The PDK used here is IHP SG13G2 with a modified .lib file: the timing, capacitance and power values were changed, while the .lef, .gds and wire RC files are unchanged. All results below are for the modified .lib, and differ from what the original PDK gives.

<file path="src/rtl/branch_resolve_ctrl_if.sv">
// Fetch/execute-facing bundle of the branch resolve controller.
// master = fetch/execute side, slave = the controller.
interface branch_resolve_ctrl_if #(
   parameter int WordSize = 32,
   parameter int Depth    = 4
);
   localparam int CW = $clog2(Depth + 1);

   logic                enq_valid;
   logic                enq_ready;
   logic [WordSize-1:0] enq_pc;
   logic [WordSize-1:0] enq_target;
   logic                enq_pred_taken;
   logic                res_valid;
   logic                res_taken;
   logic [WordSize-1:0] res_target;
   logic                redirect;
   logic [WordSize-1:0] redirect_pc;
   logic                flush;
   logic [CW-1:0]       count;
   logic                res_err;
   logic [15:0]         mispredict_cnt;

   modport master (
      output enq_valid, enq_pc, enq_target, enq_pred_taken,
      output res_valid, res_taken, res_target,
      input  enq_ready, redirect, redirect_pc, flush, count, res_err, mispredict_cnt
   );

   modport slave (
      input  enq_valid, enq_pc, enq_target, enq_pred_taken,
      input  res_valid, res_taken, res_target,
      output enq_ready, redirect, redirect_pc, flush, count, res_err, mispredict_cnt
   );
endinterface

</file>
<file path="src/rtl/branch_resolve_ctrl.sv">
// In-order queue of predicted branches; checks oldest-first resolutions, and on a
// mispredict redirects fetch, clears the queue and holds flush for FlushCycles.
module branch_resolve_ctrl #(
   parameter int WordSize    = 32,
   parameter int Depth       = 4,
   parameter int FlushCycles = 2
) (
   input  logic                  clk,
   input  logic                  rstn,
   branch_resolve_ctrl_if.slave  io_bus
);
   localparam int PW = $clog2(Depth);
   localparam int CW = $clog2(Depth + 1);
   localparam int FW = (FlushCycles > 1) ? $clog2(FlushCycles) : 1;

   typedef enum logic [1:0] {S_HOLD, S_RUN, S_FLUSH} state_t;

   state_t               r_state, w_state_nxt;
   logic [FW-1:0]        r_fcnt, w_fcnt_nxt;

   logic [WordSize-1:0]  r_pc  [Depth];
   logic [WordSize-1:0]  r_tgt [Depth];
   logic                 r_pt  [Depth];
   logic [PW-1:0]        r_wr_ptr, r_rd_ptr;
   logic [CW-1:0]        r_count;

   logic                 r_redirect;
   logic [WordSize-1:0]  r_redirect_pc;
   logic                 r_res_err;
   logic [15:0]          r_mis_cnt;

   logic                 w_enq_ready, w_res, w_mis, w_pop, w_push;
   logic [WordSize-1:0]  w_hpc, w_htgt;
   logic                 w_hpt;

   function automatic logic [PW-1:0] ptr_inc(input logic [PW-1:0] p);
      return (p == PW'(Depth - 1)) ? '0 : p + 1'b1;
   endfunction

   assign w_hpc  = r_pc[r_rd_ptr];
   assign w_htgt = r_tgt[r_rd_ptr];
   assign w_hpt  = r_pt[r_rd_ptr];

   // Ready looks only at registered state; a pop in the same cycle does not free a slot.
   assign w_enq_ready = (r_state == S_RUN) && (r_count < CW'(Depth));
   assign w_res       = (r_state == S_RUN) && io_bus.res_valid && (r_count != '0);
   assign w_mis       = w_res && ((w_hpt != io_bus.res_taken) ||
                                  (io_bus.res_taken && (w_htgt != io_bus.res_target)));
   assign w_pop       = w_res && !w_mis;
   assign w_push      = io_bus.enq_valid && w_enq_ready && !w_mis;

   always_ff @(posedge clk or negedge rstn) begin
      if (!rstn) begin
         r_state <= S_HOLD;
         r_fcnt  <= '0;
      end else begin
         r_state <= w_state_nxt;
         r_fcnt  <= w_fcnt_nxt;
      end
   end

   always_comb begin
      w_state_nxt = r_state;
      w_fcnt_nxt  = r_fcnt;
      case (r_state)
         S_HOLD:  w_state_nxt = S_RUN;
         S_RUN: begin
            if (w_mis) begin
               w_state_nxt = S_FLUSH;
               w_fcnt_nxt  = FW'(FlushCycles - 1);
            end
         end
         S_FLUSH: begin
            if (r_fcnt == '0) w_state_nxt = S_RUN;
            else              w_fcnt_nxt  = r_fcnt - 1'b1;
         end
         default: w_state_nxt = S_HOLD;
      endcase
   end

   always_ff @(posedge clk) begin
      if (w_push) begin
         r_pc[r_wr_ptr]  <= io_bus.enq_pc;
         r_tgt[r_wr_ptr] <= io_bus.enq_target;
         r_pt[r_wr_ptr]  <= io_bus.enq_pred_taken;
      end
   end

   always_ff @(posedge clk or negedge rstn) begin
      if (!rstn) begin
         r_wr_ptr      <= '0;
         r_rd_ptr      <= '0;
         r_count       <= '0;
         r_redirect    <= 1'b0;
         r_redirect_pc <= '0;
         r_res_err     <= 1'b0;
         r_mis_cnt     <= '0;
      end else begin
         r_redirect <= w_mis;
         if (w_mis) begin
            r_wr_ptr      <= '0;
            r_rd_ptr      <= '0;
            r_count       <= '0;
            r_redirect_pc <= io_bus.res_taken ? io_bus.res_target : w_hpc + WordSize'(4);
            r_mis_cnt     <= r_mis_cnt + 16'd1;
         end else begin
            if (w_push) r_wr_ptr <= ptr_inc(r_wr_ptr);
            if (w_pop)  r_rd_ptr <= ptr_inc(r_rd_ptr);
            if (w_push && !w_pop)      r_count <= r_count + 1'b1;
            else if (w_pop && !w_push) r_count <= r_count - 1'b1;
         end
         if ((r_state == S_RUN) && io_bus.res_valid && (r_count == '0))
            r_res_err <= 1'b1;
      end
   end

   assign io_bus.enq_ready      = w_enq_ready;
   assign io_bus.redirect       = r_redirect;
   assign io_bus.redirect_pc    = r_redirect_pc;
   assign io_bus.flush          = (r_state == S_FLUSH);
   assign io_bus.count          = r_count;
   assign io_bus.res_err        = r_res_err;
   assign io_bus.mispredict_cnt = r_mis_cnt;
endmodule

</file>
<file path="src/flat_wrapper.sv">
// flat-port wrapper written by rule: the top's interface ports become plain ports
module branch_resolve_ctrl_flat 
#(
   parameter int WordSize    = 32,
   parameter int Depth       = 4,
   parameter int FlushCycles = 2
)
  (clk, rstn, io_bus_enq_valid, io_bus_enq_pc, io_bus_enq_target, io_bus_enq_pred_taken, io_bus_res_valid, io_bus_res_taken, io_bus_res_target, io_bus_enq_ready, io_bus_redirect, io_bus_redirect_pc, io_bus_flush, io_bus_count, io_bus_res_err, io_bus_mispredict_cnt);
  branch_resolve_ctrl_if #(.WordSize(WordSize), .Depth(Depth)) io_bus_i ();
  input  logic clk;
  input  logic rstn;
  input wire logic [$bits(io_bus_i.enq_valid)-1:0] io_bus_enq_valid;
  input wire logic [$bits(io_bus_i.enq_pc)-1:0] io_bus_enq_pc;
  input wire logic [$bits(io_bus_i.enq_target)-1:0] io_bus_enq_target;
  input wire logic [$bits(io_bus_i.enq_pred_taken)-1:0] io_bus_enq_pred_taken;
  input wire logic [$bits(io_bus_i.res_valid)-1:0] io_bus_res_valid;
  input wire logic [$bits(io_bus_i.res_taken)-1:0] io_bus_res_taken;
  input wire logic [$bits(io_bus_i.res_target)-1:0] io_bus_res_target;
  output wire logic [$bits(io_bus_i.enq_ready)-1:0] io_bus_enq_ready;
  output wire logic [$bits(io_bus_i.redirect)-1:0] io_bus_redirect;
  output wire logic [$bits(io_bus_i.redirect_pc)-1:0] io_bus_redirect_pc;
  output wire logic [$bits(io_bus_i.flush)-1:0] io_bus_flush;
  output wire logic [$bits(io_bus_i.count)-1:0] io_bus_count;
  output wire logic [$bits(io_bus_i.res_err)-1:0] io_bus_res_err;
  output wire logic [$bits(io_bus_i.mispredict_cnt)-1:0] io_bus_mispredict_cnt;
  assign io_bus_i.enq_valid = io_bus_enq_valid;
  assign io_bus_i.enq_pc = io_bus_enq_pc;
  assign io_bus_i.enq_target = io_bus_enq_target;
  assign io_bus_i.enq_pred_taken = io_bus_enq_pred_taken;
  assign io_bus_i.res_valid = io_bus_res_valid;
  assign io_bus_i.res_taken = io_bus_res_taken;
  assign io_bus_i.res_target = io_bus_res_target;
  assign io_bus_enq_ready = io_bus_i.enq_ready;
  assign io_bus_redirect = io_bus_i.redirect;
  assign io_bus_redirect_pc = io_bus_i.redirect_pc;
  assign io_bus_flush = io_bus_i.flush;
  assign io_bus_count = io_bus_i.count;
  assign io_bus_res_err = io_bus_i.res_err;
  assign io_bus_mispredict_cnt = io_bus_i.mispredict_cnt;
  branch_resolve_ctrl #(.WordSize(WordSize), .Depth(Depth), .FlushCycles(FlushCycles)) u_core (.clk(clk), .rstn(rstn), .io_bus(io_bus_i));
endmodule
</file>
<file path="config.mk">
export PLATFORM = ihp-sg13g2
export DESIGN_NAME = branch_resolve_ctrl_flat
export DESIGN_NICKNAME = d
export VERILOG_FILES = /design/src/rtl/branch_resolve_ctrl_if.sv /design/src/rtl/branch_resolve_ctrl.sv /design/src/flat_wrapper.sv
export SDC_FILE = /design/constraint.sdc
export NUM_CORES = 1
export LEC_CHECK = 0
export ABC_AREA = 1
export BUFFER_PORTS_ARGS = -buffer_cell sg13g2_buf_2
export CAP_MARGIN = 10
export CELL_PAD_IN_SITES_DETAIL_PLACEMENT = 0
export CELL_PAD_IN_SITES_GLOBAL_PLACEMENT = 1
export CORE_UTILIZATION = 30
export DETAILED_ROUTE_END_ITERATION = 10
export LIB_FILES = /design/modified/sg13g2_stdcell_typ_1p20V_25C.lib
export PLACE_DENSITY = 0.66
export SLEW_MARGIN = 30
export SYNTH_ARGS = -nofsm -noshare
export SYNTH_HDL_FRONTEND = slang
export SYNTH_SLANG_ARGS = --single-unit
</file>
<file path="constraint.sdc">
create_clock -name clk -period 1.76 [get_ports clk]
set_input_delay 0.088 -clock clk [delete_from_list [all_inputs] [get_ports clk]]
set_output_delay 0.088 -clock clk [all_outputs]
set_load 0.005 [all_outputs]
</file>
<file path="ihp-sg13g2_excerpts/config.mk">
# From ihp-sg13g2/config.mk (excerpt)
# A value set with ?= is a default, which the design's own settings replace.
export DONT_USE_CELLS += \
sg13g2_lgcp_1 \
sg13g2_sighold \
sg13g2_slgcp_1 \
sg13g2_dfrbp_2
export CORE_MARGIN ?= 17.5
export PLACE_DENSITY ?= 0.65
export MIN_ROUTING_LAYER    ?= Metal2
export MAX_ROUTING_LAYER    ?= Metal5
</file>
<file path="ihp-sg13g2_excerpts/tech.lef">
# From ihp-sg13g2/lef/sg13g2_tech.lef (excerpt)
LAYER Metal2
  TYPE ROUTING ;
  DIRECTION VERTICAL ;
  PITCH 0.48 ;
  WIDTH 0.20 ;
END Metal2
LAYER Metal3
  TYPE ROUTING ;
  DIRECTION HORIZONTAL ;
  PITCH 0.42 ;
  WIDTH 0.20 ;
END Metal3
LAYER Metal4
  TYPE ROUTING ;
  DIRECTION VERTICAL ;
  PITCH 0.48 ;
  WIDTH 0.20 ;
END Metal4
LAYER Metal5
  TYPE ROUTING ;
  DIRECTION HORIZONTAL ;
  PITCH 0.42 ;
  WIDTH 0.20 ;
END Metal5
# From ihp-sg13g2/lef/sg13g2_stdcell.lef (excerpt)
SITE CoreSite
  CLASS CORE ;
  SIZE 0.48 BY 3.78 ;
END CoreSite
</file>
<file path="ihp-sg13g2_excerpts/setRC.tcl">
# From ihp-sg13g2/setRC.tcl (excerpt)
# kohm/um and pF/um, for estimates until the routed wires are extracted.
set_layer_rc -layer Metal2 -resistance 2.53519E-03 -capacitance 1.69121E-04
set_layer_rc -layer Metal3 -resistance 1.54329E-03 -capacitance 1.82832E-04
set_layer_rc -layer Metal4 -resistance 6.31424E-04 -capacitance 1.66454E-04
set_layer_rc -layer Metal5 -resistance 6.84051E-04 -capacitance 8.57431E-05
set_wire_rc -signal -resistance 2.07259E-03 -capacitance 1.73072E-04
set_wire_rc -clock -resistance 2.48603E-03 -capacitance 1.44812E-04
</file>
<file path="ihp-sg13g2_excerpts/modified/cells.lib">
/* modified .lib: these are not the original PDK's values */
/* An excerpt, not the whole library; the values are the modified ones that the flow read. It holds,
   for a selection of cell families, the type with the most total area after synthesis of the first
   run. Some cells of the worst setup path after synthesis of the first run are included. Some of
   that path's arcs have their delay table, with only the index points near the path's slews and
   loads. Further tables are examples, with their first few index points only. Everything else is
   left out. */
/* /design/modified/sg13g2_stdcell_typ_1p20V_25C.lib (modified) */
library (sg13g2_stdcell_typ_1p20V_25C) {
  delay_model : table_lookup;
  capacitive_load_unit (1,pf);
  leakage_power_unit : "1pW";
  time_unit : "1ns";
  voltage_unit : "1V";
  nom_voltage : 1.2;
  power_lut_template (POWER_7x7ds1) {
    variable_1 : input_transition_time;
    variable_2 : total_output_net_capacitance;
  }
  lu_table_template (TIMING_DELAY_7x7ds1) {
    variable_1 : input_net_transition;
    variable_2 : total_output_net_capacitance;
  }
  power_lut_template (passive_POWER_7x1ds1) {
    variable_1 : input_transition_time;
  }
  cell (sg13g2_a21oi_1) {
    area : 9.072;
    cell_leakage_power : 76.6996;
    pin (Y) {
      direction : "output";
      function : "!((A1*A2)+B1)";
      max_capacitance : 0.3;
      timing () {
        related_pin : "A1";
        timing_sense : negative_unate;
        timing_type : combinational;
        cell_rise (TIMING_DELAY_7x7ds1) {
          index_1 ("0.0186, 0.0966, 0.174");
          index_2 ("0.001, 0.0234");
          values ( \
            "0.0286152, 0.109009", \
            "0.0443152, 0.128809", \
            "0.0529093, 0.145456" \
          );
        }
      }
    }
    pin (A1) {
      direction : "input";
      capacitance : 0.00313448;
      rise_capacitance : 0.00310536;
      fall_capacitance : 0.0031636;
    }
    pin (A2) {
      direction : "input";
      capacitance : 0.00317147;
      rise_capacitance : 0.00321965;
      fall_capacitance : 0.00312329;
    }
    pin (B1) {
      direction : "input";
      capacitance : 0.00299342;
      rise_capacitance : 0.00306675;
      fall_capacitance : 0.0029201;
    }
  }
  cell (sg13g2_and2_1) {
    area : 9.072;
    cell_leakage_power : 114.216;
    pin (X) {
      direction : "output";
      function : "(A*B)";
      max_capacitance : 0.3;
      timing () {
        related_pin : "A";
        timing_sense : positive_unate;
        timing_type : combinational;
        cell_rise (TIMING_DELAY_7x7ds1) {
          index_1 ("0.0186, 0.0966");
          index_2 ("0.001, 0.0234");
          values ( \
            "0.0556899, 0.113469", \
            "0.0827292, 0.141326" \
          );
        }
      }
    }
    pin (A) {
      direction : "input";
      capacitance : 0.00264426;
      rise_capacitance : 0.00264614;
      fall_capacitance : 0.00264237;
    }
    pin (B) {
      direction : "input";
      capacitance : 0.00263756;
      rise_capacitance : 0.00269308;
      fall_capacitance : 0.00258205;
    }
  }
  cell (sg13g2_buf_1) {
    area : 7.2576;
    cell_leakage_power : 105.904;
    pin (X) {
      direction : "output";
      function : "A";
      max_capacitance : 0.3;
    }
    pin (A) {
      direction : "input";
      capacitance : 0.00181071;
      rise_capacitance : 0.00183418;
      fall_capacitance : 0.00178724;
    }
  }
  cell (sg13g2_buf_16) {
    area : 45.36;
    pin (X) {
      direction : "output";
      function : "A";
      max_capacitance : 4.8;
      timing () {
        related_pin : "A";
        timing_sense : positive_unate;
        timing_type : combinational;
        cell_rise (TIMING_DELAY_7x7ds1) {
          index_1 ("0.0186, 0.0966");
          index_2 ("0.001, 0.3744");
          values ( \
            "0.0380593, 0.0883606", \
            "0.0636548, 0.114768" \
          );
        }
      }
    }
    pin (A) {
      direction : "input";
      capacitance : 0.0136399;
      rise_capacitance : 0.0138686;
      fall_capacitance : 0.0134112;
    }
  }
  cell (sg13g2_dfrbpq_1) {
    area : 48.9888;
    cell_leakage_power : 454.359;
    pin (Q) {
      direction : "output";
      function : "IQ";
      max_capacitance : 0.3;
      timing () {
        related_pin : "CLK";
        timing_sense : non_unate;
        timing_type : rising_edge;
        cell_fall (TIMING_DELAY_7x7ds1) {
          index_1 ("0.0186, 0.0966");
          index_2 ("0.001, 0.0234, 0.039");
          values ( \
            "0.165085, 0.223756, 0.260792", \
            "0.205327, 0.264133, 0.301315" \
          );
        }
      }
    }
    pin (CLK) {
      direction : "input";
      capacitance : 0.00304665;
      rise_capacitance : 0.00326629;
      fall_capacitance : 0.0027904;
      internal_power () {
        rise_power (passive_POWER_7x1ds1) {
          index_1 ("0.0186, 0.0966");
          values ( \
            "0.0134771, 0.0130058" \
          );
        }
      }
    }
    pin (D) {
      direction : "input";
      capacitance : 0.00156158;
      rise_capacitance : 0.00155048;
      fall_capacitance : 0.00157269;
    }
    pin (RESET_B) {
      direction : "input";
      capacitance : 0.00559533;
      rise_capacitance : 0.00560625;
      fall_capacitance : 0.00558622;
    }
    ff (IQ,IQN) {
      clear : "RESET_B'";
      clocked_on : "CLK";
      next_state : "D";
    }
  }
  cell (sg13g2_inv_1) {
    area : 5.4432;
    cell_leakage_power : 49.1425;
    pin (Y) {
      direction : "output";
      function : "!(A)";
      max_capacitance : 0.3;
    }
    pin (A) {
      direction : "input";
      capacitance : 0.00260938;
      rise_capacitance : 0.00265647;
      fall_capacitance : 0.0025623;
    }
  }
  cell (sg13g2_inv_8) {
    area : 18.144;
    pin (Y) {
      direction : "output";
      function : "!(A)";
      max_capacitance : 2.4;
      timing () {
        related_pin : "A";
        timing_sense : negative_unate;
        timing_type : combinational;
        cell_rise (TIMING_DELAY_7x7ds1) {
          index_1 ("0.0186, 0.0966");
          index_2 ("0.001, 0.1872");
          values ( \
            "0.0137186, 0.0710874", \
            "0.0252417, 0.106693" \
          );
        }
      }
    }
    pin (A) {
      direction : "input";
      capacitance : 0.0204301;
      rise_capacitance : 0.0207954;
      fall_capacitance : 0.0200649;
    }
  }
  cell (sg13g2_mux2_1) {
    area : 18.144;
    cell_leakage_power : 312.851;
    pin (X) {
      direction : "output";
      function : "(!S*A0)+(S*A1)";
      max_capacitance : 0.3;
      timing () {
        related_pin : "A0";
        timing_sense : positive_unate;
        timing_type : combinational;
        cell_rise (TIMING_DELAY_7x7ds1) {
          index_1 ("0.0186, 0.0966");
          index_2 ("0.001, 0.0234, 0.039");
          values ( \
            "0.0482127, 0.0913093, 0.118398", \
            "0.0698852, 0.113185, 0.140333" \
          );
        }
      }
    }
    pin (A0) {
      direction : "input";
      capacitance : 0.00241908;
      rise_capacitance : 0.00245602;
      fall_capacitance : 0.00238213;
    }
    pin (A1) {
      direction : "input";
      capacitance : 0.00250961;
      rise_capacitance : 0.0025464;
      fall_capacitance : 0.00247282;
    }
    pin (S) {
      direction : "input";
      capacitance : 0.00439377;
      rise_capacitance : 0.00443403;
      fall_capacitance : 0.00435351;
    }
  }
  cell (sg13g2_nand2_1) {
    area : 7.2576;
    cell_leakage_power : 53.6221;
    pin (Y) {
      direction : "output";
      function : "!(A*B)";
      max_capacitance : 0.3;
      internal_power () {
        related_pin : "B";
        rise_power (POWER_7x7ds1) {
          index_1 ("0.0186, 0.0966, 0.174");
          index_2 ("0.001, 0.0234, 0.039");
          values ( \
            "0.00153452, 0.00165058, 0.00163117", \
            "0.00141451, 0.0015435, 0.00154758", \
            "0.00150603, 0.00149498, 0.00152418" \
          );
        }
      }
    }
    pin (A) {
      direction : "input";
      capacitance : 0.00227988;
      rise_capacitance : 0.00231284;
      fall_capacitance : 0.00224693;
    }
    pin (B) {
      direction : "input";
      capacitance : 0.00235271;
      rise_capacitance : 0.00244586;
      fall_capacitance : 0.00225956;
    }
  }
  cell (sg13g2_nand2_2) {
    area : 10.8864;
    pin (Y) {
      direction : "output";
      function : "!(A*B)";
      max_capacitance : 0.6;
      timing () {
        related_pin : "B";
        timing_sense : negative_unate;
        timing_type : combinational;
        cell_rise (TIMING_DELAY_7x7ds1) {
          index_1 ("0.0186, 0.0966, 0.174");
          index_2 ("0.001, 0.0468");
          values ( \
            "0.0187057, 0.0686468", \
            "0.0370673, 0.101463", \
            "0.0465115, 0.127715" \
          );
        }
      }
    }
    pin (A) {
      direction : "input";
      capacitance : 0.00441738;
      rise_capacitance : 0.00449053;
      fall_capacitance : 0.00434423;
    }
    pin (B) {
      direction : "input";
      capacitance : 0.00451337;
      rise_capacitance : 0.00470232;
      fall_capacitance : 0.00432442;
    }
  }
  cell (sg13g2_nor2_1) {
    area : 7.2576;
    cell_leakage_power : 56.388;
    pin (Y) {
      direction : "output";
      function : "!(A+B)";
      max_capacitance : 0.3;
    }
    pin (A) {
      direction : "input";
      capacitance : 0.00246295;
      rise_capacitance : 0.00243987;
      fall_capacitance : 0.00248604;
    }
    pin (B) {
      direction : "input";
      capacitance : 0.00236444;
      rise_capacitance : 0.00242414;
      fall_capacitance : 0.00230473;
    }
  }
  cell (sg13g2_nor2_2) {
    area : 10.8864;
    pin (Y) {
      direction : "output";
      function : "!(A+B)";
      max_capacitance : 0.3;
      timing () {
        related_pin : "A";
        timing_sense : negative_unate;
        timing_type : combinational;
        cell_rise (TIMING_DELAY_7x7ds1) {
          index_1 ("0.0186, 0.0966");
          index_2 ("0.001, 0.0234");
          values ( \
            "0.0354551, 0.0955827", \
            "0.0564553, 0.123208" \
          );
        }
      }
    }
    pin (A) {
      direction : "input";
      capacitance : 0.00470069;
      rise_capacitance : 0.00466366;
      fall_capacitance : 0.00473772;
    }
    pin (B) {
      direction : "input";
      capacitance : 0.0045395;
      rise_capacitance : 0.00465841;
      fall_capacitance : 0.00442058;
    }
  }
  cell (sg13g2_o21ai_1) {
    area : 9.072;
    cell_leakage_power : 140.57;
    pin (Y) {
      direction : "output";
      function : "!((A1+A2)*B1)";
      max_capacitance : 0.3;
      timing () {
        related_pin : "A1";
        timing_sense : negative_unate;
        timing_type : combinational;
        cell_rise (TIMING_DELAY_7x7ds1) {
          index_1 ("0.0186, 0.0966, 0.174");
          index_2 ("0.001, 0.0234");
          values ( \
            "0.0441154, 0.147594", \
            "0.0629299, 0.168981", \
            "0.0751634, 0.187285" \
          );
        }
      }
      internal_power () {
        related_pin : "B1";
        rise_power (POWER_7x7ds1) {
          index_1 ("0.0186, 0.0966");
          index_2 ("0.001, 0.0234");
          values ( \
            "0.00155353, 0.00202463", \
            "0.00141284, 0.00180812" \
          );
        }
      }
    }
    pin (A1) {
      direction : "input";
      capacitance : 0.00306811;
      rise_capacitance : 0.0031524;
      fall_capacitance : 0.00298382;
    }
    pin (A2) {
      direction : "input";
      capacitance : 0.00303995;
      rise_capacitance : 0.00321006;
      fall_capacitance : 0.00286983;
    }
    pin (B1) {
      direction : "input";
      capacitance : 0.00292076;
      rise_capacitance : 0.00300265;
      fall_capacitance : 0.00283887;
    }
  }
  cell (sg13g2_or2_1) {
    area : 9.072;
    cell_leakage_power : 102.257;
    pin (X) {
      direction : "output";
      function : "(A+B)";
      max_capacitance : 0.3;
      timing () {
        related_pin : "A";
        timing_sense : positive_unate;
        timing_type : combinational;
        cell_rise (TIMING_DELAY_7x7ds1) {
          index_1 ("0.0186, 0.0966, 0.174");
          index_2 ("0.001, 0.0234, 0.039");
          values ( \
            "0.043966, 0.095426, 0.129304", \
            "0.0729537, 0.124822, 0.158741", \
            "0.0916477, 0.144194, 0.178081" \
          );
        }
      }
    }
    pin (A) {
      direction : "input";
      capacitance : 0.00259219;
      rise_capacitance : 0.00258227;
      fall_capacitance : 0.0026021;
    }
    pin (B) {
      direction : "input";
      capacitance : 0.00241198;
      rise_capacitance : 0.00246641;
      fall_capacitance : 0.00235753;
    }
  }
  cell (sg13g2_tiehi) {
    area : 7.2576;
    cell_leakage_power : 77.8086;
    pin (L_HI) {
      direction : "output";
      function : "1";
    }
  }
  cell (sg13g2_xnor2_1) {
    area : 14.5152;
    cell_leakage_power : 183.081;
    pin (Y) {
      direction : "output";
      function : "!(A^B)";
      max_capacitance : 0.3;
      timing () {
        related_pin : "A";
        timing_sense : non_unate;
        timing_type : combinational;
        cell_rise (TIMING_DELAY_7x7ds1) {
          index_1 ("0.0186, 0.0966");
          index_2 ("0.001, 0.0234, 0.039");
          values ( \
            "0.0456927, 0.156589, 0.232131", \
            "0.0688278, 0.18361, 0.259458" \
          );
        }
      }
    }
    pin (A) {
      direction : "input";
      capacitance : 0.00416012;
      rise_capacitance : 0.00418469;
      fall_capacitance : 0.00413556;
    }
    pin (B) {
      direction : "input";
      capacitance : 0.00376535;
      rise_capacitance : 0.00378111;
      fall_capacitance : 0.00374959;
    }
  }
}
</file>
(results with the modified .lib)
# Word level (Yosys, flattened, before mapping)
# Memory sizes are Yosys's and may differ from the RTL's.
# Index checks and enable logic that the tools add are counted.
[word_totals] inputBits=102 wordCells=70 rom_bits=0 output_inout_bits=55 mem_bits_rw=260 memories=3 latch_bits=0 regBits=60
[classes] n_div=0 order_cmp=1 n_eq_ne=8 n_mul=0 n_bitwise=0 n_addsub=7 shift=0 muxes=18 n_reduce_logical=24
[mem_list] name="u_core.r_pc" depth=4 width=32 read_ports=1 rd_ports_with_merged_regs=0 write_ports=1 line="branch_resolve_ctrl.sv:21" text="logic [WordSize-1:0] r_pc [Depth];"
[mem_list] name="u_core.r_tgt" depth=4 width=32 read_ports=1 rd_ports_with_merged_regs=0 write_ports=1 line="branch_resolve_ctrl.sv:22" text="logic [WordSize-1:0] r_tgt [Depth];"
[mem_list] name="u_core.r_pt" depth=4 width=1 read_ports=1 rd_ports_with_merged_regs=0 write_ports=1 line="branch_resolve_ctrl.sv:23" text="logic r_pt [Depth];"
[ops] op="adder 32 x 3 -> 32 bit, second input constant" n=1
[ops] op="two-way mux 32 bit" n=1
[ops] op="inequality test 32 bit" n=1
[ops] op="adder 16 x 1 -> 16 bit, second input constant" n=1
[ops] op="two-way mux 2 bit" n=8
[ops] op="logical AND 1 bit" n=11
[ops] op="two-way mux 3 bit" n=3
[ops] op="== test 2 bit, second input constant" n=3
[ops] op="one-hot mux 2 bit (3 select lines)" n=1
[ops] op="nonzero test 2 bit" n=3
[ops] op="nonzero test 3 bit" n=2
[ops] op="adder 2 x 1 -> 2 bit, second input constant" n=2
[ops] op="two-way mux 1 bit" n=4
[ops] op="AND reduction 2 bit" n=2
[ops] op="adder 3 x 1 -> 3 bit, second input constant" n=1
[ops] op="zero test 1 bit" n=3
[ops] op="zero test 3 bit" n=1
[ops] op="less-than comparator 3 bit, second input constant" n=1
[ops] op="subtractor 3 x 1 -> 3 bit, second input constant" n=1
[ops] op="== test 2 x 1 -> 1 bit, second input constant" n=1
[ops] op="zero test 2 bit" n=1
[ops] op="inequality test 2 x 1 -> 1 bit, second input constant" n=1
[ops] op="inequality test 2 bit, second input constant" n=1
[ops] op="one-hot mux 1 bit (2 select lines)" n=1
[ops] op="3 further kinds" n=3

# Depth between registers and ports, before layout
# Gate-level depths: netlist of the first run.
# An unclocked memory read counts as a cell.
[depth] ltp_word=12 depth_mapped=25 ltp_nobuf=22

# Worst setup path before layout of the first run
# Ideal clock, no wire load.
[synth_path] path_type="reg2reg" from="register u_core.r_rd_ptr[0]" to="register u_core.r_redirect_pc[31] (netlist: u_core.io_bus.redirect_pc[31])" synth_period_minus_slack_ns=1.772 stages_incl_launch_ff=26 path_slack_ns=-0.012 setup_ns=0.124 required_ns=1.636 path_buffers=3 t_arrival_ns=1.648 path_cell_list="dfrbpq_1 > buf_16 > inv_8 > buf_16 > nand2_2 > nand2_2 > nand2_2 > nor2_2 > nand4_1 > nor2b_2 > nand4_1 > nor2b_2 > nand4_1 > nor2b_2 > nand4_1 > nor2b_2 > nand4_1 > nor2b_2 > nand4_1 > buf_4 > nor2b_2 > nand3_1 > nand2_1 > nand2_2 > nand2_2 > nand2_2"
[synth_via] elab_chain_cells=5 word_cells_on_any_way=10 classes_between="add/sub (1); eq/ne (2); mux (1); reduce/logical (3); memory (3)"
[synth_rtl] element="from (decl)" line="branch_resolve_ctrl.sv:24" text="logic [PW-1:0] r_wr_ptr, r_rd_ptr;"
[synth_rtl] element="from (signal assigned)" line="branch_resolve_ctrl.sv:108" text="if (w_pop) r_rd_ptr <= ptr_inc(r_rd_ptr);"
[synth_rtl] element="parallel branches: the longest is 5 deep, another holds memory (4 x 32 bit)"
[synth_rtl] element="to (signal assigned)" line="branch_resolve_ctrl.sv:104" text="r_redirect_pc <= io_bus.res_taken ? io_bus.res_target : w_hpc + WordSize'(4);"
[synth_rtl] element="to (decl)" line="branch_resolve_ctrl.sv:28" text="logic [WordSize-1:0] r_redirect_pc;"
# Several ways; the timed one is not identified.
# A chain may end at the register's enable or synchronous reset.

# Worst setup path in the final report of the first run
[layout_path] from="register u_core.r_rd_ptr[0]" to="register u_core.r_redirect_pc[30] (netlist: u_core.io_bus.redirect_pc[30])"
# Same word-level chain as after synthesis.

# Cells and area after synthesis of the first run, for the excerpt's cell types
[synth_cells_by_type] cell_type="dfrbpq_1" n=320 total_area_um2=15676.4
[synth_cells_by_type] cell_type="o21ai_1" n=372 total_area_um2=3374.8
[synth_cells_by_type] cell_type="nand2_1" n=408 total_area_um2=2961.1
[synth_cells_by_type] cell_type="a21oi_1" n=166 total_area_um2=1506.0
[synth_cells_by_type] cell_type="inv_1" n=184 total_area_um2=1001.5
[synth_cells_by_type] cell_type="buf_1" n=102 total_area_um2=740.3
[synth_cells_by_type] cell_type="xnor2_1" n=25 total_area_um2=362.9
[synth_cells_by_type] cell_type="nor2_1" n=36 total_area_um2=261.3
[synth_cells_by_type] cell_type="nand2_2" n=10 total_area_um2=108.9
[synth_cells_by_type] cell_type="buf_16" n=2 total_area_um2=90.7
[synth_cells_by_type] cell_type="mux2_1" n=4 total_area_um2=72.6
[synth_cells_by_type] cell_type="and2_1" n=4 total_area_um2=36.3
[synth_cells_by_type] cell_type="or2_1" n=4 total_area_um2=36.3
[synth_cells_by_type] cell_type="inv_8" n=1 total_area_um2=18.1
[synth_cells_by_type] cell_type="nor2_2" n=1 total_area_um2=10.9
[synth_cells_by_type] cell_type="tiehi" n=1 total_area_um2=7.3
[synth_cells_by_type] cell_type="types not in the excerpt (16)" n=153 total_area_um2=1653.1
[synth_cells_by_type] cell_type="all cells" n=1793 total_area_um2=27918.4

# Worst setup path after synthesis of the first run, arc by arc
# Ideal clock, no wire load.
[synth_launch] path_type="reg2reg" launch_clock_arrival_ns=0.0000
[synth_path_arcs] cell_type="dfrbpq_1" pins="CLK->Q" edges="rise->fall" in_slew_ns=0.0000 fanout=1 load_pF=0.0134 cell_delay_ns=0.1880
[synth_path_arcs] cell_type="buf_16" pins="A->X" edges="fall->fall" in_slew_ns=0.0536 fanout=9 load_pF=0.0429 cell_delay_ns=0.0593
[synth_path_arcs] cell_type="inv_8" pins="A->Y" edges="fall->rise" in_slew_ns=0.0171 fanout=2 load_pF=0.0162 cell_delay_ns=0.0181
[synth_path_arcs] cell_type="buf_16" pins="A->X" edges="rise->rise" in_slew_ns=0.0133 fanout=10 load_pF=0.0295 cell_delay_ns=0.0402
[synth_path_arcs] cell_type="nand2_2" pins="A->Y" edges="rise->fall" in_slew_ns=0.0143 fanout=1 load_pF=0.0043 cell_delay_ns=0.0257
[synth_path_arcs] cell_type="nand2_2" pins="B->Y" edges="fall->rise" in_slew_ns=0.0212 fanout=1 load_pF=0.0047 cell_delay_ns=0.0234
[synth_path_arcs] cell_type="nand2_2" pins="B->Y" edges="rise->fall" in_slew_ns=0.0178 fanout=2 load_pF=0.0070 cell_delay_ns=0.0352
[synth_path_arcs] cell_type="nor2_2" pins="A->Y" edges="fall->rise" in_slew_ns=0.0260 fanout=5 load_pF=0.0125 cell_delay_ns=0.0686
[synth_path_arcs] cell_type="nand4_1" pins="A->Y" edges="rise->fall" in_slew_ns=0.0635 fanout=2 load_pF=0.0063 cell_delay_ns=0.0877
[synth_path_arcs] cell_type="nor2b_2" pins="A->Y" edges="fall->rise" in_slew_ns=0.0844 fanout=4 load_pF=0.0115 cell_delay_ns=0.0741
[synth_path_arcs] cell_type="nand4_1" pins="A->Y" edges="rise->fall" in_slew_ns=0.0681 fanout=2 load_pF=0.0070 cell_delay_ns=0.0936
[synth_path_arcs] cell_type="nor2b_2" pins="A->Y" edges="fall->rise" in_slew_ns=0.0906 fanout=4 load_pF=0.0102 cell_delay_ns=0.0718
[synth_path_arcs] cell_type="[... 2 more ...]"
[synth_path_arcs] cell_type="nand4_1" pins="A->Y" edges="rise->fall" in_slew_ns=0.0644 fanout=2 load_pF=0.0070 cell_delay_ns=0.0926
[synth_path_arcs] cell_type="nor2b_2" pins="A->Y" edges="fall->rise" in_slew_ns=0.0903 fanout=5 load_pF=0.0142 cell_delay_ns=0.0837
[synth_path_arcs] cell_type="nand4_1" pins="A->Y" edges="rise->fall" in_slew_ns=0.0781 fanout=2 load_pF=0.0070 cell_delay_ns=0.0963
[synth_path_arcs] cell_type="nor2b_2" pins="A->Y" edges="fall->rise" in_slew_ns=0.0914 fanout=5 load_pF=0.0140 cell_delay_ns=0.0833
[synth_path_arcs] cell_type="nand4_1" pins="A->Y" edges="rise->fall" in_slew_ns=0.0774 fanout=1 load_pF=0.0028 cell_delay_ns=0.0699
[synth_path_arcs] cell_type="buf_4" pins="A->X" edges="fall->fall" in_slew_ns=0.0595 fanout=4 load_pF=0.0134 cell_delay_ns=0.0617
[synth_path_arcs] cell_type="nor2b_2" pins="A->Y" edges="fall->rise" in_slew_ns=0.0182 fanout=3 load_pF=0.0074 cell_delay_ns=0.0448
[synth_path_arcs] cell_type="nand3_1" pins="A->Y" edges="rise->fall" in_slew_ns=0.0450 fanout=2 load_pF=0.0054 cell_delay_ns=0.0609
[synth_path_arcs] cell_type="nand2_1" pins="A->Y" edges="fall->rise" in_slew_ns=0.0554 fanout=1 load_pF=0.0045 cell_delay_ns=0.0336
[synth_path_arcs] cell_type="nand2_2" pins="A->Y" edges="rise->fall" in_slew_ns=0.0307 fanout=1 load_pF=0.0043 cell_delay_ns=0.0293
[synth_path_arcs] cell_type="nand2_2" pins="A->Y" edges="fall->rise" in_slew_ns=0.0213 fanout=1 load_pF=0.0045 cell_delay_ns=0.0199
[synth_path_arcs] cell_type="nand2_2" pins="A->Y" edges="rise->fall" in_slew_ns=0.0188 fanout=1 load_pF=0.0016 cell_delay_ns=0.0221
[synth_path_end] t_arrival_ns=1.6480 required_ns=1.6363 path_slack_ns=-0.0116

(results with the modified .lib)
==> summary.md, run 1 <==
| Metric | Value |
|---|---|
| Hold slack | 0.0964 ns |
| Clock skew | around 0.0048 ns |
| Drc violations | 0 |
| Antenna diode count | 0 |
| Final antenna-violating net count | 0 |
| Final hold violations | 0 |
| First-pass GRT wire length | 101 mm |
| Crit Path Category | register to register |
| Crit path DAT | 1.97 ns |
| Total CTS buffers | a little under 50 |
| Final min period | a little under 2 ns |
| GP Congestion | slightly below 0.5 |
| Mapped cell area | ~28000 um^2 |
| I/O Buffers | approximately 160 |
| Grt ovf | 0 |
| Metal3 wire length | ~31 mm |
| Layout Nets | 2572 |
| Seq pwr share | a little under three fifths |
| CTS tree | built |
| Metal2 wire length | between 30 and 40 mm |
| Skew-Pair Late Insertion Delay | roughly 0.17 ns |
| Post-DR wirelength/cell | 27.6 um |
| Rel. slew slack | 91.3% |
| DRT Wirelength | approximately 68 mm |
| Clk pwr share | roughly a fifth |
| Yosys top cell by area | dfrbpq_1 |
| Worst slew pin tran | between 0.2 and 0.25 ns |
| Finished layout cell area | around 35000 um^2 |
| Slew Viols, Final | 0 |
| Clk Tree Root Cell | buf_16 |
| All-Layer GR Usage | between 7 and 8% |
| RSZ-0062 raised after global routing | true |
| Sink Count | between 300 and 400 |
| Max Freq | just over 500 MHz |
| Run status | complete, but fails checks |
| Largest net degree at the start of global routing | 9 |
| Int Pwr | 24.9 mW |
| Top Ports | between 150 and 200 |
| Hold Path Depth | 3 |
| Via count | about 14k |
| Leakage power | roughly 4800 nW |
| # Max-Cap Violations | 0 |
| Worst reg2reg path startpoint | u_core.r_rd_ptr[0] |
| Cell Pwr Density | approximately 920 nW/um^2 |
| Die Span Y | between 300 and 400 um |
| Synthesized instance count | about 1.8k |
| CTS H-tree depth | 3 |
| Max Fanout on Critical Path | 5 |
| Hold Buf Count CTS | 0 |
| Initial antenna violation count | 0 |
| Switch share | around a quarter |
| Post-synth cell types | 32 |
| Syn. warnings | 1 |
| Layout area overhead | 27.1% |
| Critical Path Source Type | register |
| Reg2reg end | u_core.io_bus.redirect_pc[30] |
| Crit end category | register |
| R2R cell count | 26 |
| Sw Pwr | a little under 8 mW |
| Core area | around 92000 um^2 |
| # rows | 80 |
| Max Root-Sink Buffers | 3 |
| WL Metal4 | slightly below 2 mm |
| Area after DPL | around 33000 um^2 |
| Worst EP required | roughly 1.8 ns |
| Gate power share | between 20 and 25% |
| FF-to-FF setup slack | -0.17 ns |
| Initial DRC count | about 640 |
| Final setup margin | -0.171 ns |
| # setup viols final | approximately 300 |
| Clock Pin Slew Worst Setup and Hold Paths | ~0.02 ns |
| DRT Pass-1 Iters | 4 |
| Avg Cell Area, Syn | roughly 16 um^2 |
| Initial Util | slightly above 30% |
| Vias per cell | around 5.5 |
| Primary FF master, synth | dfrbpq_1 |
| Post-Place Worst Slack | -0.344 ns |
| Hold Crit Class | primary input to register |
| Die width | ~340 um |
| Die area | between 100000 and 150000 um^2 |
| Sequential fraction of the synthesis area | between 50% and 60% |
| Tap cells | 0 |
| Yosys reg bits | 320 |
| Synth top area share | a little under three fifths |
| Max IR drop VDD | around 24 mV |
| Failing checks | setup timing |
| Max-fanout violation count | 0 |
| Share of cells above drive strength 1 | roughly 15% |
| Period utilisation layout | 110% |
| Vias in the first global route | approximately 14k |
| Main area contributors after synthesis | dfrbpq_1 56%, o21ai_1 12%, nand2_1 11% |
| Hold path start | io_bus_res_target[17] |
| Hold Path End | u_core.io_bus.redirect_pc[17] |
| Post-DP HPWL | between 50 and 60 mm |
==> Yosys cell counts (all sizes together), types with 4 or more instances <==
master / number
a21oi: 166
or2: 4
nor4: 4
buf: 121
mux2: 4
nor3: 10
nand3: 19
xor2: 8
a22oi: 42
inv: 186
dfrbpq: 320
nand4: 14
nand2b: 8
o21ai: 372
xnor2: 25
a21o: 10
nand2: 418
and2: 4
nor2b: 15
nor2: 37
==> how the worst max path moves through the flow <==
stage / from / to / slack (ns)
floorplan: u_core.r_rd_ptr[0] / u_core.io_bus.redirect_pc[31] / -0.007
detailed placement: u_core.r_rd_ptr[0] / u_core.r_tgt[1][14] / -0.34
global placement: u_core.r_rd_ptr[1] / u_core.r_pc[1][4] / -0.29
global route: u_core.r_rd_ptr[0] / u_core.io_bus.redirect_pc[29] / -0.40
finish: u_core.r_rd_ptr[0] / u_core.io_bus.redirect_pc[30] / -0.17
CTS: u_core.r_rd_ptr[0] / u_core.io_bus.redirect_pc[29] / -0.21
==> what timing repair did <==
action                     4_1_cts  5_1_grt
pin swaps                       11       13
resized for setup               94       42
setup endpoints to repair      316      313
setup buffers                    8       10
==> sequential cells by signal, indices dropped and copies added (netlist names) <==
register                      count
u_core.io_bus.res_err             1
u_core.io_bus.redirect            1
u_core.r_tgt                    128
u_core.io_bus.mispredict_cnt     16
u_core.r_pt                       4
u_core.r_rd_ptr                   2
u_core.r_fcnt                     1
u_core.r_pc                     128
u_core.r_state                    2
u_core.r_wr_ptr                   2
u_core.io_bus.count               3
u_core.io_bus.redirect_pc        32
==> critical path, cell delays in order, from the launching register on <==
cell and delay (ns):
dfrbpq_2 0.20, buf_4 0.07, buf_1 0.05, a21oi_1 0.03
nand2_1 0.03, nand2_2 0.04, nor2_2 0.04, nand4_1 0.11
buf_2 0.08, nor2b_2 0.04, nand4_1 0.08, buf_2 0.07
nor2b_2 0.04, nand4_1 0.11, nor2b_2 0.07, nand4_1 0.08
buf_2 0.06, nor2b_2 0.04, nand4_1 0.06, buf_2 0.06
nor2b_2 0.05, buf_1 0.05, nand3_1 0.07, nor2_2 0.06
xor2_1 0.10, nand2_1 0.05, a22oi_1 0.04
==> power groups by stage <==
stage	sequential, mW	clock, mW	combinational (mW)
after global placement	18.3	0	7.35
after floorplan	17.9	0	4.69
after global routing	18.5	6.74	9.04
after CTS	18.3	6.48	7.86
final	18.3	6.40	8.02
after detailed placement	18.4	0	7.50
==> cell families (layout without fill, tap and decap cells) <==
logic type / after synthesis / in the layout / share of synthesized area, %
DFF: 320 / 320 / 56.2
xor gates and xnor gates: 33 / 33 / 1.72
buffers and inverters: 307 / 723 / 7.33
other: 1 / 260 / 0.0260
and+or+nand+nor: 535 / 535 / 14.8
AOI/OAI and AO/OA: 593 / 593 / 19.7
muxes: 4 / 4 / 0.260
==> area by class of cell <==
type | instances | area (um^2)
fill | 5894 | 56700
sequential | 320 | 15700
multi-input combinational | 1165 | 10300
timing repair buffer | 488 | 4330
clock buffer | 49 | 2220
tie | 260 | 1890
inverter | 186 | 1050
==> through the flow <==
stage	util, %	TNS, ns	std cells	total power [mW]
global placement	35.4	-67.95	2401	25.6
floorplan	-	-0.00703	2052	22.6
global route	38.5	-73.87	2468	34.3
detailed placement	35.4	-81.51	2401	25.8
finish	38.5	-30.35	2468	32.7
CTS	38.2	-13.96	2458	32.6
==> cells in the final DEF (no fill, tap or decap), drive strengths merged, types with 8 or more instances in the layout <==
| cell type | netlist | layout |
|---|---|---|
| nor2b | 15 | 15 |
| o21ai | 372 | 372 |
| nand3 | 19 | 19 |
| nand2b | 8 | 8 |
| a21o | 10 | 10 |
| nand2 | 418 | 418 |
| xor2 | 8 | 8 |
| nor2 | 37 | 37 |
| a21oi | 166 | 166 |
| xnor2 | 25 | 25 |
| inv | 186 | 186 |
| buf | 121 | 537 |
| a22oi | 42 | 42 |
| tiehi | 1 | 260 |
| nor3 | 10 | 10 |
| dfrbpq | 320 | 320 |
| nand4 | 14 | 14 |
==> routing by layer <==
layer | vias to the layer above | part of all wire, % | track usage (%)
Metal5 | - | 0.060 | 0
Metal4 | 2 | 2.9 | 0.343
Metal3 | 192 | 45 | 12.5
Metal2 | 6125 | 52 | 17.8
Metal1 | 7256 | - | -
No activity file was read; power rests on OpenSTA's default activity.
==> inputs of run 2 (changes only) <==
--- a/config.mk
+++ b/config.mk
@@ -13,7 +13,7 @@
 export CORE_UTILIZATION = 30
 export DETAILED_ROUTE_END_ITERATION = 10
 export LIB_FILES = /design/modified/sg13g2_stdcell_typ_1p20V_25C.lib
-export PLACE_DENSITY = 0.66
+export PLACE_DENSITY = 0.64
 export SLEW_MARGIN = 30
 export SYNTH_ARGS = -nofsm -noshare
 export SYNTH_HDL_FRONTEND = slang
==> constraint.sdc (replaced) <==
create_clock -name clk -period 1.8 [get_ports clk]
set_input_delay 0.09 -clock clk [delete_from_list [all_inputs] [get_ports clk]]
set_output_delay 0.09 -clock clk [all_outputs]
set_load 0.005 [all_outputs]
(results with the modified .lib)
==> summary.md, run 2 (synthesis results as in run 1) <==
| Metric | Value |
|---|---|
| Max IR drop VDD | 40.1 mV (was 23.8 mV) |
| GP Congestion | 0.481 (was 0.482) |
| Failing checks | setup timing (unchanged) |
| Slowest CP cell | dfrbpq_2 (unchanged) |
| Crit end category | register (unchanged) |
| Non-Filler Instances | 2439 (was 2468) |
| Setup Total Neg Slack | -6.62 ns (was -30.35 ns) |
| Hold Crit Class | primary input to register (unchanged) |
| Util after Layout | 37.9% (was 38.5%) |
| Clock Pin Slew Worst Setup and Hold Paths | 0.02 ns (about the same) |
| Worst EP required | 1.84 ns (was 1.80 ns) |
| DP Cell Count | 2379 (was 2401) |
| Worst slew pin tran | 0.211 ns (was 0.219 ns) |
| DRT Pass-1 Iters | 4 (unchanged) |
| Top Ports | 157 (unchanged) |
| Period utilisation layout | 106% (was 110%) |
| Cell family contributing the most delay on the critical path | simple AND/OR/NAND/NOR gates (unchanged) |
| Max Fanout on Critical Path | 7 (was 5) |
| # rows | 80 (unchanged) |
| Hold Buf Count CTS | 0 (unchanged) |
| R2R cell count | 26 (unchanged) |
| Layout area overhead | 25.2% (was 27.1%) |
| Final min period | 1.91 ns (was 1.93 ns) |
| Leakage power | 4810 nW (was 4780 nW) |
| Post-DR wirelength/cell | 27.9 um (was 27.6 um) |
| Max Freq | 523 MHz (was 518 MHz) |
| Share of cells above drive strength 1 | 13.6% (was 15.5%) |
| Clock skew | 0.00542 ns (was 0.00480 ns) |
| Rel. slew slack | 91.6% (was 91.3%) |
| Area after DPL | 32400 um^2 (was 32600 um^2) |
| Initial Util | 30.3% (unchanged) |
| Final antenna-violating net count | 0 (unchanged) |
| Vias per cell | 5.58 (was 5.50) |
| Critical Path Source Type | register (unchanged) |
| Drc violations | 0 (unchanged) |
| Sink Count | 320 (unchanged) |
| Crit Path Category | register to register (unchanged) |
| WP buf/inv | 7 (unchanged) |
| # setup viols final | 227 (was 306) |
| DRT Wirelength | 68.1 mm (was 68.2 mm) |
| Post-DP HPWL | 55.5 mm (was 54.9 mm) |
| I/O Buffers | 156 (unchanged) |
| Most frequent cells in the layout | 400 x nand2_1, 372 x o21ai_1, 319 x dfrbpq_1 (was 393 x nand2_1, 372 x o21ai_1, 318 x dfrbpq_1) |
| RSZ-0062 raised after global routing | true (unchanged) |
| Largest net degree at the start of global routing | 9 (unchanged) |
| Finished layout cell area | 35000 um^2 (was 35500 um^2) |
| Final hold violations | 0 (unchanged) |
| Initial DRC count | 728 (was 637) |
| Total CTS buffers | 49 (unchanged) |
| Skew-Pair Late Insertion Delay | 0.17 ns (about the same) |
| Die width | 340 um (unchanged) |
| Run status | complete, but fails checks (unchanged) |
| Max-fanout violation count | 0 (unchanged) |
| Commonest non-fill, non-tap cell in the layout | nand2_1 (unchanged) |
| Grt ovf | 0 (unchanged) |
| Tap cells | 0 (unchanged) |
| Initial antenna violation count | 0 (unchanged) |
| Final Total Pwr | 31.7 mW (was 32.7 mW) |
| Antenna diode count | 0 (unchanged) |
| Die area | 116000 um^2 (unchanged) |
| Core area | 92200 um^2 (unchanged) |
| Slew Viols, Final | 0 (unchanged) |
| Cell Pwr Density | 906 nW/um^2 (was 922 nW/um^2) |
| All-Layer GR Usage | 7.60% (was 7.54%) |
| Die Span Y | 340 um (unchanged) |
| First-pass GRT wire length | 101 mm (about the same) |
| Clk Tree Root Cell | buf_16 (unchanged) |
| # Max-Cap Violations | 0 (unchanged) |
| CTS tree | built (unchanged) |
| Final setup margin | -0.111 ns (was -0.171 ns) |
| Max Root-Sink Buffers | 3 (unchanged) |
| Crit path DAT | 1.95 ns (was 1.97 ns) |
| CTS H-tree depth | 3 (unchanged) |
| Via count | 13.6k (about the same) |
| Crit-path max cell delay | 0.20 ns (about the same) |
| Vias in the first global route | 13.8k (was 14.0k) |
| Crit path depth | 26 (unchanged) |
| Hold Path Depth | 3 (unchanged) |
| Layout Nets | 2543 (was 2572) |
| FF-to-FF setup slack | -0.11 ns (was -0.17 ns) |
==> run 2: path summary, 6_finish.rpt <==
kind | from | endpoint
min in group asynchronous | rstn | u_core.io_bus.count[1]
max in group asynchronous | rstn | u_core.io_bus.mispredict_cnt[6]
min | io_bus_res_target[28] | u_core.io_bus.redirect_pc[28]
min reg2reg | u_core.io_bus.res_err | u_core.io_bus.res_err
max | u_core.r_rd_ptr[0] | u_core.io_bus.redirect_pc[30]
max reg2reg | u_core.r_rd_ptr[0] | u_core.io_bus.redirect_pc[30]
==> run 2: per-stage QoR <==
| step | hold slack [ns] | setup WS (ns) |
|---|---|---|
| after floorplan | 0.190 | 0.0283 |
| after global placement | 0.260 | -0.266 |
| after detailed placement | 0.263 | -0.302 |
| after CTS | 0.0540 | -0.117 |
| after global routing | 0.0565 | -0.288 |
| final | 0.0974 | -0.111 |
==> run 2: layer usage <==
layer / wire length (um) / GRT usage [%] / up-vias
Metal2: 35700 / 18.6 / 6155
Metal4: 2200 / 0.0803 / 0
Metal3: 30300 / 12.3 / 240
Metal5: 0 / 0 / -
Metal1: - / - / 7203
==> run 2: what timing repair did <==
action,4_1_cts,5_1_grt
setup buffers,7,4
gates resized for setup,36,17
endpoints found under the setup margin,315,315
pin swaps,3,5
hold endpoints to repair,0,0
==> run 2: final cells by class <==
cell class	instances	area (um^2)
inverter	186	1030
fill	5941	57200
sequential	320	15700
tie	260	1890
timing repair buffer	459	3890
clock buffer	49	2220
multi-input combinational	1165	10300
==> run 2: report_power, final <==
part / internal [mW] / switching, mW
registers: 16.9 / 1.06
logic: 3.08 / 4.43
clock network: 4.17 / 2.09
total: 24.1 / 7.57
==> run 2: worst reg2reg max path, stage by stage, from the launching register on <==
cell and delay (ns):
dfrbpq_2 0.20, buf_8 0.06, inv_8 0.03, buf_8 0.04, nand2_2 0.03, nand2_2 0.03
nand2_2 0.04, nor2_2 0.05, nand4_1 0.11, buf_2 0.08, nor2b_2 0.05, nand4_1 0.08
buf_2 0.07, nor2b_2 0.05, nand4_1 0.06, buf_2 0.06, nor2b_2 0.05, nand4_1 0.10
nor2b_2 0.06, nand4_1 0.09, nor2b_2 0.07, buf_1 0.06, nand3_1 0.06, nor2_1 0.07
xor2_1 0.10, nand2_1 0.06, a22oi_1 0.05
==> inputs of run 3 (changes only) <==
--- a/config.mk
+++ b/config.mk
@@ -13,7 +13,7 @@
 export CORE_UTILIZATION = 30
 export DETAILED_ROUTE_END_ITERATION = 10
 export LIB_FILES = /design/modified/sg13g2_stdcell_typ_1p20V_25C.lib
-export PLACE_DENSITY = 0.64
+export PLACE_DENSITY = 0.66
 export SLEW_MARGIN = 30
 export SYNTH_ARGS = -nofsm -noshare
 export SYNTH_HDL_FRONTEND = slang
==> constraint.sdc (replaced) <==
create_clock -name clk -period 1.57 [get_ports clk]
set_input_delay 0.0785 -clock clk [delete_from_list [all_inputs] [get_ports clk]]
set_output_delay 0.0785 -clock clk [all_outputs]
set_load 0.005 [all_outputs]
(results with the modified .lib)
==> summary.md, run 3 (synthesis results as in run 1) <==
| Metric | Value |
|---|---|
| Run status | complete, but fails checks (unchanged) |
| Failing checks | setup timing (unchanged) |
| # setup viols final | 318 (was 227) |
| Hold slack | 0.0785 ns (was 0.0974 ns) |
| Rel. slew slack | 90.7% (was 91.6%) |
| Top Ports | 157 (unchanged) |
| Final min period | 1.90 ns (was 1.91 ns) |
| First-pass GRT wire length | 102 mm (was 101 mm) |
| Sink Count | 320 (unchanged) |
| Hold Buf Count CTS | 0 (unchanged) |
| Final hold violations | 0 (unchanged) |
| Hold Path End | u_core.io_bus.redirect_pc[28] (unchanged) |
| Largest net degree at the start of global routing | 9 (unchanged) |
| Crit end category | register (unchanged) |
| R2R cell count | 24 (was 26) |
| Period utilisation layout | 121% (was 106%) |
| Die width | 340 um (unchanged) |
| # rows | 80 (unchanged) |
| Tap cells | 0 (unchanged) |
| Worst reg2reg path startpoint | u_core.r_rd_ptr[0] (unchanged) |
| Slew Viols, Final | 0 (unchanged) |
| Hold Path Depth | 3 (unchanged) |
| Skew-Pair Late Insertion Delay | 0.17 ns (about the same) |
| Worst slew pin tran | 0.233 ns (was 0.211 ns) |
| Critical Path Source Type | register (unchanged) |
| Max Freq | 528 MHz (was 523 MHz) |
| Max-fanout violation count | 0 (unchanged) |
| Grt ovf | 0 (unchanged) |
| Via count | 13.9k (was 13.6k) |
| Max Root-Sink Buffers | 3 (unchanged) |
| CTS tree | built (unchanged) |
| Cell Pwr Density | 1030 nW/um^2 (was 906 nW/um^2) |
| Final antenna-violating net count | 0 (unchanged) |
| Hold path start | io_bus_res_target[28] (unchanged) |
| Layout Nets | 2640 (was 2543) |
| Reg2reg end | u_core.io_bus.redirect_pc[31] (was u_core.io_bus.redirect_pc[30]) |
| Clock Pin Slew Worst Setup and Hold Paths | 0.02 ns (about the same) |
| Clock skew | 0.00612 ns (was 0.00542 ns) |
| GP Congestion | 0.482 (was 0.481) |
| Most frequent cells in the layout | 400 x nand2_1, 372 x o21ai_1, 318 x dfrbpq_1 (was 400 x nand2_1, 372 x o21ai_1, 319 x dfrbpq_1) |
| Hold Crit Class | primary input to register (unchanged) |
| Crit path DAT | 1.94 ns (was 1.95 ns) |
| DRT Pass-1 Iters | 5 (was 4) |
| DRT Wirelength | 68.8 mm (was 68.1 mm) |
| Antenna diode count | 0 (unchanged) |
| FF-to-FF setup slack | -0.33 ns (was -0.11 ns) |
| Vias per cell | 5.47 (was 5.58) |
| Die Span Y | 340 um (unchanged) |
| Initial antenna violation count | 0 (unchanged) |
| Clk Tree Root Cell | buf_16 (unchanged) |
| Share of cells above drive strength 1 | 15.1% (was 13.6%) |
| Layout area overhead | 28.8% (was 25.2%) |
| Final setup margin | -0.325 ns (was -0.111 ns) |
| Post-DP HPWL | 55.5 mm (about the same) |
| Worst EP required | 1.62 ns (was 1.84 ns) |
| Vias in the first global route | 14.4k (was 13.8k) |
| Commonest non-fill, non-tap cell in the layout | nand2_1 (unchanged) |
| Max IR drop VDD | 16.1 mV (was 40.1 mV) |
| I/O Buffers | 156 (unchanged) |
| CTS H-tree depth | 3 (unchanged) |
| Die area | 116000 um^2 (unchanged) |
| Post-DR wirelength/cell | 27.1 um (was 27.9 um) |
| Drc violations | 0 (unchanged) |
| All-Layer GR Usage | 7.67% (was 7.60%) |
| Total CTS buffers | 49 (unchanged) |
| Crit Path Category | register to register (unchanged) |
| RSZ-0062 raised after global routing | true (unchanged) |
| Leakage power | 4750 nW (was 4810 nW) |
| Core area | 92200 um^2 (unchanged) |
| # Max-Cap Violations | 0 (unchanged) |
| Initial DRC count | 617 (was 728) |
| Final Total Pwr | 37.0 mW (was 31.7 mW) |
| Max Fanout on Critical Path | 8 (was 7) |
| Initial Util | 30.3% (unchanged) |
run 3: cell types whose count changed in the layout (fill, tap and decap cells not counted), sizes merged:
| cell | before | now |
|---|---|---|
| buf | 508 | 605 |
run 3: repair_timing:
item,CTS,global route
setup buffers,18,5
resized for setup,74,18
pin swaps,13,10
endpoints found under the setup margin,319,319
run 3: critical path: stages, from the launching register on:
cell and delay [ns]:
dfrbpq_2 0.21, buf_2 0.06, buf_8 0.05, buf_1 0.12, buf_1 0.14, a21oi_1 0.06
a22oi_1 0.06, nand4_1 0.09, buf_2 0.06, nor2b_2 0.04, nand4_1 0.06, buf_2 0.06
nor2b_2 0.05, nand4_1 0.07, buf_2 0.06, nor2b_2 0.04, nand4_1 0.10, nor2b_2 0.06
nand4_1 0.09, nor2b_2 0.08, nand3_1 0.08, nand2_1 0.04, nand2_2 0.03, nand2_2 0.03
nand2_2 0.02
run 3: per-layer routing:
metal	GRT usage (%)	vias to the layer above	wire length, um
Metal5	0	-	1
Metal4	0.514	2	2150
Metal2	18.0	6268	35400
Metal3	12.7	213	31200
Metal1	-	7387	-
run 3: worst max path at each step:
stage                  startpoint                       endpoint  slack [ns]  depth (start not counted)
6_report       u_core.r_rd_ptr[0]  u_core.io_bus.redirect_pc[31]       -0.33                         24
5_1_grt        u_core.r_rd_ptr[0]  u_core.io_bus.redirect_pc[31]       -0.48                         27
4_1_cts        u_core.r_rd_ptr[0]  u_core.io_bus.redirect_pc[31]       -0.36                         27
3_5_place_dp   u_core.r_rd_ptr[0]            u_core.r_tgt[2][20]       -0.40                         23
3_3_place_gp   u_core.r_rd_ptr[0]             u_core.r_tgt[2][2]       -0.37                         23
2_1_floorplan  u_core.r_rd_ptr[0]  u_core.io_bus.redirect_pc[31]       -0.20                         25
run 3: where the power goes:
group          switching (mW)  internal [mW]
clock                    2.39           4.79
sequential               1.16           19.3
combinational            5.24           4.09
run 3: layout make-up:
class / count / area (um^2)
fillers: 5888 / 56200
flip-flops and latches: 320 / 15700
repair buffers: 556 / 4830
tie cells: 260 / 1890
multi-input cells: 1165 / 10300
clock buffers: 49 / 2220
inverters: 186 / 1030
run 3: metrics by stage:
stage / TNS (ns) / area [um^2] / setup slack, ns / std cells / utilization (%)
global route: -109.03 / 35900 / -0.477 / 2536 / 39.0
detailed placement: -103.60 / 33100 / -0.402 / 2468 / 36.0
global placement: -92.14 / 33100 / -0.373 / 2468 / 36.0
finish: -67.24 / 35900 / -0.325 / 2536 / 39.0
floorplan: -0.968 / 29800 / -0.197 / 2052 / -
CTS: -60.54 / 35900 / -0.358 / 2535 / 38.9
